--- src/rtl/adc_result_fifo.sv ---
// Show-ahead result FIFO behind the SAR conversion core: captures strobed results,
// serves them over valid/ready, and tracks overflow, dropped samples and fill-level IRQ.
module adc_result_fifo #(
    parameter int DATA_BITS     = 12,
    parameter int DEPTH_LOG2    = 4,
    parameter int DROP_CNT_BITS = 8
) (
    input  logic                     clk,
    input  logic                     rst_n,
    input  logic [DATA_BITS-1:0]     result_in,
    input  logic                     result_strobe_in,
    input  logic                     rd_ready_in,
    output logic                     rd_valid_out,
    output logic [DATA_BITS-1:0]     rd_data_out,
    output logic [DEPTH_LOG2:0]      fill_level_out,
    output logic                     overflow_out,
    output logic [DROP_CNT_BITS-1:0] dropped_count_out,
    input  logic                     clear_overflow_in,
    input  logic                     flush_in,
    input  logic [DEPTH_LOG2:0]      threshold_in,
    output logic                     threshold_irq_out
);

    localparam int DEPTH = 1 << DEPTH_LOG2;
    localparam int PW    = DEPTH_LOG2 + 1;

    logic [DATA_BITS-1:0]     mem_q [DEPTH];
    logic [PW-1:0]            wr_ptr_q, wr_ptr_d;
    logic [PW-1:0]            rd_ptr_q, rd_ptr_d;
    logic                     overflow_q, overflow_d;
    logic [DROP_CNT_BITS-1:0] drop_cnt_q, drop_cnt_d;
    logic                     irq_q, irq_d;

    logic          empty, full, push, pop, do_write, drop;
    logic [PW-1:0] fill;

    assign empty = (wr_ptr_q == rd_ptr_q);
    assign full  = (wr_ptr_q[DEPTH_LOG2-1:0] == rd_ptr_q[DEPTH_LOG2-1:0]) &&
                   (wr_ptr_q[DEPTH_LOG2] != rd_ptr_q[DEPTH_LOG2]);
    assign fill  = wr_ptr_q - rd_ptr_q;

    assign push = result_strobe_in;
    assign pop  = ~empty & rd_ready_in;

    // When full, a coincident pop frees the head slot, which is exactly the slot wr_ptr addresses.
    assign do_write = ~flush_in & push & (~full | pop);
    assign drop     = ~flush_in & push & full & ~pop;

    always_comb begin
        wr_ptr_d   = wr_ptr_q;
        rd_ptr_d   = rd_ptr_q;
        overflow_d = overflow_q;
        drop_cnt_d = drop_cnt_q;

        if (flush_in) begin
            wr_ptr_d = rd_ptr_q;
        end else begin
            if (do_write) wr_ptr_d = wr_ptr_q + PW'(1);
            if (pop)      rd_ptr_d = rd_ptr_q + PW'(1);
        end

        // A drop in the same cycle as a clear restarts the count at one.
        if (drop) begin
            overflow_d = 1'b1;
            if (clear_overflow_in)
                drop_cnt_d = DROP_CNT_BITS'(1);
            else if (!(&drop_cnt_q))
                drop_cnt_d = drop_cnt_q + DROP_CNT_BITS'(1);
        end else if (clear_overflow_in) begin
            overflow_d = 1'b0;
            drop_cnt_d = '0;
        end

        irq_d = (threshold_in != '0) && (fill >= threshold_in);
    end

    always_ff @(posedge clk or negedge rst_n) begin
        if (!rst_n) begin
            wr_ptr_q   <= '0;
            rd_ptr_q   <= '0;
            overflow_q <= 1'b0;
            drop_cnt_q <= '0;
            irq_q      <= 1'b0;
        end else begin
            wr_ptr_q   <= wr_ptr_d;
            rd_ptr_q   <= rd_ptr_d;
            overflow_q <= overflow_d;
            drop_cnt_q <= drop_cnt_d;
            irq_q      <= irq_d;
        end
    end

    always_ff @(posedge clk) begin
        if (do_write) mem_q[wr_ptr_q[DEPTH_LOG2-1:0]] <= result_in;
    end

    assign rd_valid_out      = ~empty;
    assign rd_data_out       = mem_q[rd_ptr_q[DEPTH_LOG2-1:0]];
    assign fill_level_out    = fill;
    assign overflow_out      = overflow_q;
    assign dropped_count_out = drop_cnt_q;
    assign threshold_irq_out = irq_q;

endmodule

--- config.mk ---
export PLATFORM = ihp-sg13g2
export DESIGN_NAME = adc_result_fifo
export DESIGN_NICKNAME = d
export VERILOG_FILES = /design/src/rtl/adc_result_fifo.sv
export SDC_FILE = /design/constraint.sdc
export NUM_CORES = 1
export LEC_CHECK = 0
export ABC_AREA = 0
export BUFFER_PORTS_ARGS = -buffer_cell sg13g2_buf_2
export CORE_MARGIN = 30
export CORE_UTILIZATION = 30
export CTS_BUF_LIST = sg13g2_buf_8
export DETAILED_ROUTE_END_ITERATION = 6
export GPL_ROUTABILITY_DRIVEN = 0
export PLACE_DENSITY = 0.46
export SYNTH_ARGS = -nofsm -noshare
export SYNTH_HDL_FRONTEND = slang
export SYNTH_SLANG_ARGS = --single-unit
--- constraint.sdc ---
create_clock -name clk -period 1.9 [get_ports clk]
set_input_delay 0.38 -clock clk [delete_from_list [all_inputs] [get_ports clk]]
set_output_delay 0.38 -clock clk [all_outputs]
set_load 0.05 [all_outputs]
==> results of run 1 <==
registers in the layout (all words and copies together), names as in the netlist:
register	cells
wr_ptr_q	5
mem_q	192
overflow_out	1
rd_ptr_q	5
threshold_irq_out	1
dropped_count_out	8
report_power, final:
part	switching, mW	internal, mW	total [mW]
sequential	0.596	8.42	9.01
combinational	2.69	3.37	6.07
clock	1.15	1.29	2.44
cell type report:
| cell class | instances | area [sq um] | share of cell area |
|---|---|---|---|
| repair buffers | 162 | 1730 | 0.0792 |
| tie cells | 192 | 1390 | 0.0638 |
| clock inverters | 3 | 18.1 | 0.000830 |
| clock buffers | 33 | 778 | 0.0356 |
| multi-input cells | 424 | 7470 | 0.342 |
| inverters | 13 | 74.4 | 0.00340 |
| flip-flops and latches | 212 | 10400 | 0.475 |
per-layer routing:
layer / vias to the layer above / share of wire / GRT usage
Metal5: - / 0.00011 / 0
Metal4: 2 / 0.0085 / 0.00131
Metal3: 31 / 0.47 / 0.0840
Metal2: 2793 / 0.52 / 0.114
Metal1: 3278 / - / -
placed cells by master, fill, tap and decap left out, types with 16 or more instances in the layout:
cell,netlist,routed
buf_1,44,67
buf_2,8,64
buf_4,13,17
buf_8,7,43
dfrbpq_1,212,210
mux2_1,197,197
mux4_1,55,55
nand2_1,19,19
nor2_1,19,19
o21ai_1,16,16
tiehi,1,192
logic make-up after synthesis:
logic type | after synthesis
compound gates | 36
simple gates | 115
flops | 212
xor+xnor | 21
other cells | 1
mux | 252
buf+inv | 88
through the flow:
step | total power [mW] | area, sq um | TNS (ns)
floorplan | 13.4 | 20200 | 0
global placement | 15.0 | 20800 | 0
detailed placement | 15.0 | 20800 | 0
CTS | 17.5 | 21600 | 0
global route | 18.3 | 21900 | -0.00720
finish | 17.5 | 21900 | 0
what timing repair did:
action                     in CTS  in global routing
resized for setup              14                 22
pin swaps                       1                  5
setup endpoints to repair      14                 14
setup buffers                   2                  6
cloned                          0                  0
how the worst max path moves through the flow:
stage / slack, ns / start / cells past startpoint / to
after floorplan: 0.05 / rd_ptr_q[0]$_DFFE_PN0P_ / 6 / rd_data_out[5]
after global placement: 0.19 / result_strobe_in / 7 / mem_q[4][9]$_DFFE_PP_
after detailed placement: 0.20 / result_strobe_in / 7 / mem_q[4][9]$_DFFE_PP_
after CTS: 0.004 / rd_ptr_q[2]$_DFFE_PN0P_ / 6 / rd_data_out[10]
after global routing: -0.004 / rd_ptr_q[0]$_DFFE_PN0P_ / 6 / rd_valid_out
final: 0.12 / rd_ptr_q[0]$_DFFE_PN0P_ / 7 / rd_data_out[10]
==> impl_metrics.yaml, run 1 <==
cells_and_area:
  syn_to_final_growth_pct: 16.3
  fillers: 3907
  utilization: 0.351
  nets: 1060
  num_antenna_cells: 0
  layout-drive-gt1-share: 0.148
  finalNonFillerCells: 1039
sta:
  skew_ns: 0.00549
  hold-worst-slack_ns: 0.266
  drv_fanout: 0
  fin_crit_sh: 0.937
  setup_viol: 0
  setup_ws_ns: 0.120
  period_needed_ns: 1.78
  worst_slew_pin_slew_ns: 0.386
  drv_slew: 0
  max_freq_mhz: 562
  relSlewSlack: 0.846
  hold_viol: 0
route:
  dr_wl_metal3_um: 17100
  dr_wl_metal4_um: 310
  drt_wl_total_um: 36400
  vias: 6104
  dr.pass1.iters: 4
  drc: 0
  via_per_inst: 5.87
  ant_nets: 0
  drt_iter0_markers: 178
  wl_metal2_um: 18900
  post_drt_wl_per_cell_um: 35.0
worst_setup_path:
  r2r-start: "rd_ptr_q[0]$_DFFE_PN0P_"
  critPathBufInv: 3
  path_cells: "buf_16 > buf_16 > mux4_1 > nor2b_2 > a21oi_2 > o21ai_1 > buf_4"
  worstReg2RegEnd: "mem_q[9][3]$_DFFE_PP_"
  arrival_ns: 1.40
  path_common_cell: "buf_16"
  rrSetupSlack_ns: 0.16
  worst-setup-path-type: "register to output port"
  slowest_stage: "dfrbpq_2"
  crit_path_max_incr_delay_ns: 0.20
  worstPathRequired_ns: 1.52
  cp_max_fo: 8
  endpoint_kind: "output port"
  cp-start-kind: "register"
  cp_top_family: "buffers and inverters"
  reg2reg_depth: 10
power_and_ir_drop:
  p_per_area_mw_per_mm2: 802
  peakVddDrop_mv: 7.12
  cellLeakagePower_nw: 2640
placed_design:
  portBuffers: 50
  place_inst: 995
  dp_hpwl_um: 26700
  pre_cts_ws_ns: 0.196
cts:
  htreeDepth: 2
  cts_tree: "built"
  cts_max_path_buffers: 3
  ctsHoldBuffers: 0
  path_clk_slew_ns: 0.04
  cts_root_buf: "buf_8"
  cts_made_buffers: 32
  cts.sinks: 212
  clk_latency_ns: 0.28
min_path:
  hold_path_class: "primary input to register"
  whs_path_depth: 2
  whs_endpoint: "dropped_count_out[2]$_DFFE_PN0P_"
  min_from: "clear_overflow_in"
logic_synthesis:
  ys_types: 36
  yosys.area_share.simple: 0.0585
  ys_seq_area_frac: 0.553
  synthTopCellsByArea: "dfrbpq_1 55%, mux2_1 19%, mux4_1 11%"
  synthMuxAreaShare: 0.302
  synth.avg_cell_area_sq_um: 25.9
  synth-compound-area-share: 0.0197
  synth_top_cell_by_area: "dfrbpq_1"
  synth_seq_cells: 212
  syn_area_sq_mm: 0.0188
  synth.most_common_cell: "dfrbpq_1"
  synth_common_cells: "212 x dfrbpq_1, 197 x mux2_1, 55 x mux4_1, 44 x buf_1"
  synth_top_area_share: 0.553
  synth_comb_area_leader: "multiplexers"
  synthFlopType: "dfrbpq_1"
  synth_xor_area_frac: 0.0162
  yosysWarnings: 1
  synthCells: 725
global_route:
  grt_start_max_net_pins: 9
  grt_pass1_wl_um: 53800
  grt.overflow.total: 0
  antenna_found_initial: 0
  grt_pass1_vias: 6831
  grt.total_usage: 0.0492
floorplan:
  io_pins: 51
  die_w_um: 310
  start_util: 0.302
  row_count: 66
  die_area_sq_mm: 0.0963
  dieHeight_um: 310
  core_sq_mm: 0.0623
  nWellTaps: 0
job:
  maxCapViolCount: 0
status:
  outcome: "complete, no violations"
No activity file was read; power rests on OpenSTA's default activity.
==> run 2, diff against run 1 <==
--- a/config.mk
+++ b/config.mk
@@ -12,7 +12,9 @@
 export CTS_BUF_LIST = sg13g2_buf_8
 export DETAILED_ROUTE_END_ITERATION = 6
 export GPL_ROUTABILITY_DRIVEN = 0
-export PLACE_DENSITY = 0.46
+export HOLD_SLACK_MARGIN = 0.03
+export PLACE_DENSITY_LB_ADDON = 0.15
+export SETUP_SLACK_MARGIN = 0.1
 export SYNTH_ARGS = -nofsm -noshare
 export SYNTH_HDL_FRONTEND = slang
 export SYNTH_SLANG_ARGS = --single-unit
==> run 2 against run 1 <==
Against the previous run:
- cell count is 0.58% higher
- via count up 1.1%
- first-iteration DRC count is 11% higher
- maximum frequency decreased by 1.6%
- critical endpoint is now rd_data_out[3]
- sequential share of layout area down 1.0 points
- routed wire length grew 2.6%
==> impl_metrics.yaml, run 2 (synthesis results as in run 1) <==
status:
  outcome: "complete, no violations"
worst_setup_path:
  arrival_ns: 1.43
  cp_top_family: "buffers and inverters"
  cp_max_fo: 8
  worstReg2RegEnd: "mem_q[14][4]$_DFFE_PP_"
  reg2reg_depth: 8
  critPathBufInv: 6
  path_cells: "buf_8 > buf_16 > buf_8 > buf_16 > buf_16 > mux4_1 > mux4_1 > buf_8"
  worst-setup-path-type: "register to output port"
  r2r-start: "rd_ptr_q[0]$_DFFE_PN0P_"
  worstPathRequired_ns: 1.52
  slowest_stage: "mux4_1"
  crit_path_max_incr_delay_ns: 0.24
  endpoint_kind: "output port"
  rrSetupSlack_ns: 0.27
  cp-start-kind: "register"
cells_and_area:
  num_antenna_cells: 0
  fillers: 3809
  syn_to_final_growth_pct: 18.8
  nets: 1067
  stdcell_area_sq_mm: 0.0223
  seqCellArea_sq_mm: 0.0104
  largest_reg_flops: 192
  layout_commonest_cell: "dfrbpq_1"
  layout_common_cells: "209 x dfrbpq_1, 197 x mux2_1, 192 x tiehi"
  multi_input_area_sq_mm: 0.00749
  utilization: 0.359
  layout-drive-gt1-share: 0.165
sta:
  period_needed_ns: 1.81
  fin_crit_sh: 0.952
  drv_slew: 0
  skew_ns: 0.00672
  max_freq_mhz: 553
  hold_viol: 0
  setup_ws_ns: 0.0910
  worst_slew_pin_slew_ns: 0.395
  rsz0062_at_grt: "yes"
  drv_fanout: 0
  relSlewSlack: 0.843
  setup_viol: 0
floorplan:
  core_sq_mm: 0.0623
  die_w_um: 310
  row_count: 66
  dieHeight_um: 310
  io_pins: 51
  start_util: 0.302
  nWellTaps: 0
  die_area_sq_mm: 0.0963
power_and_ir_drop:
  peakVddDrop_mv: 6.53
  p_per_area_mw_per_mm2: 816
  power.total_mw: 18.2
  cellLeakagePower_nw: 2640
job:
  maxCapViolCount: 0
route:
  drt_wl_total_um: 37300
  drt_iter0_markers: 198
  dr.pass1.iters: 4
  vias: 6170
  post_drt_wl_per_cell_um: 35.7
  ant_nets: 0
  via_per_inst: 5.90
  drc: 0
cts:
  path_clk_slew_ns: 0.03
  cts.sinks: 212
  cts_max_path_buffers: 3
  cts_tree: "built"
  cts_made_buffers: 32
  htreeDepth: 2
  cts_root_buf: "buf_8"
  clk_latency_ns: 0.28
placed_design:
  detailed_place.area_sq_mm: 0.0206
  dp_hpwl_um: 27300
  portBuffers: 50
  pre_cts_ws_ns: 0.118
global_route:
  grt.total_usage: 0.0501
  grt_pass1_wl_um: 54400
  grt_start_max_net_pins: 9
  antenna_found_initial: 0
  grt_pass1_vias: 6888
  grt.overflow.total: 0
min_path:
  whs_path_depth: 2
  min_from: "clear_overflow_in"
  whs_endpoint: "dropped_count_out[5]$_DFFE_PN0P_"
  hold_path_class: "primary input to register"
run 2: cell type report:
class / count / area share
Clock inverter: 1 / 0.000244
Timing Repair Buffer: 169 / 0.0973
Multi-Input combinational cell: 424 / 0.336
Inverter: 13 / 0.00333
Clock buffer: 34 / 0.0359
Sequential cell: 212 / 0.465
Tie cell: 192 / 0.0624
run 2: power breakdown:
part,switching [mW],internal (mW),total (mW)
sequential,0.624,8.42,9.04
combinational,2.80,3.91,6.71
clock,1.15,1.32,2.48
total,4.58,13.7,18.2
run 2: worst max-delay path by stage:
| stage | from | endpoint | cells past startpoint |
|---|---|---|---|
| final | rd_ptr_q[0]$_DFFE_PN0P_ | rd_data_out[3] | 8 |
| after global routing | rd_ptr_q[0]$_DFFE_PN0P_ | rd_data_out[8] | 7 |
| after CTS | rd_ptr_q[0]$_DFFE_PN0P_ | rd_data_out[8] | 7 |
| after detailed placement | rd_ptr_q[1]$_DFFE_PN0P_ | rd_data_out[1] | 5 |
| after global placement | rd_ptr_q[1]$_DFFE_PN0P_ | rd_data_out[1] | 5 |
| after floorplan | rd_ptr_q[0]$_DFFE_PN0P_ | rd_data_out[5] | 6 |
run 2: routing by layer:
layer / wire, um / global-route usage / share of wire / vias to the layer above
Metal3: 18400 / 0.0915 / 0.49 / 32
Metal1: - / - / - / 3297
Metal2: 18800 / 0.110 / 0.50 / 2839
Metal4: 92 / 0.0000876 / 0.0025 / 2
Metal5: 5 / 0 / 0.00013 / -
run 2: repair_timing:
item / in CTS / in global routing
hold endpoints to repair: 0 / 0
setup buffers: 5 / 19
endpoints found under the setup margin: 14 / 85
gates resized for setup: 48 / 45
hold buffers: 0 / 0
pin swaps: 2 / 11
run 2: metrics by stage:
| step | hold slack [ns] | setup TNS (ns) | instances |
|---|---|---|---|
| floorplan | 0.280 | 0 | 916 |
| global placement | 0.294 | 0 | 986 |
| detailed placement | 0.294 | 0 | 986 |
| CTS | 0.212 | 0 | 1026 |
| global route | 0.212 | -0.0462 | 1045 |
| finish | 0.245 | 0 | 1045 |
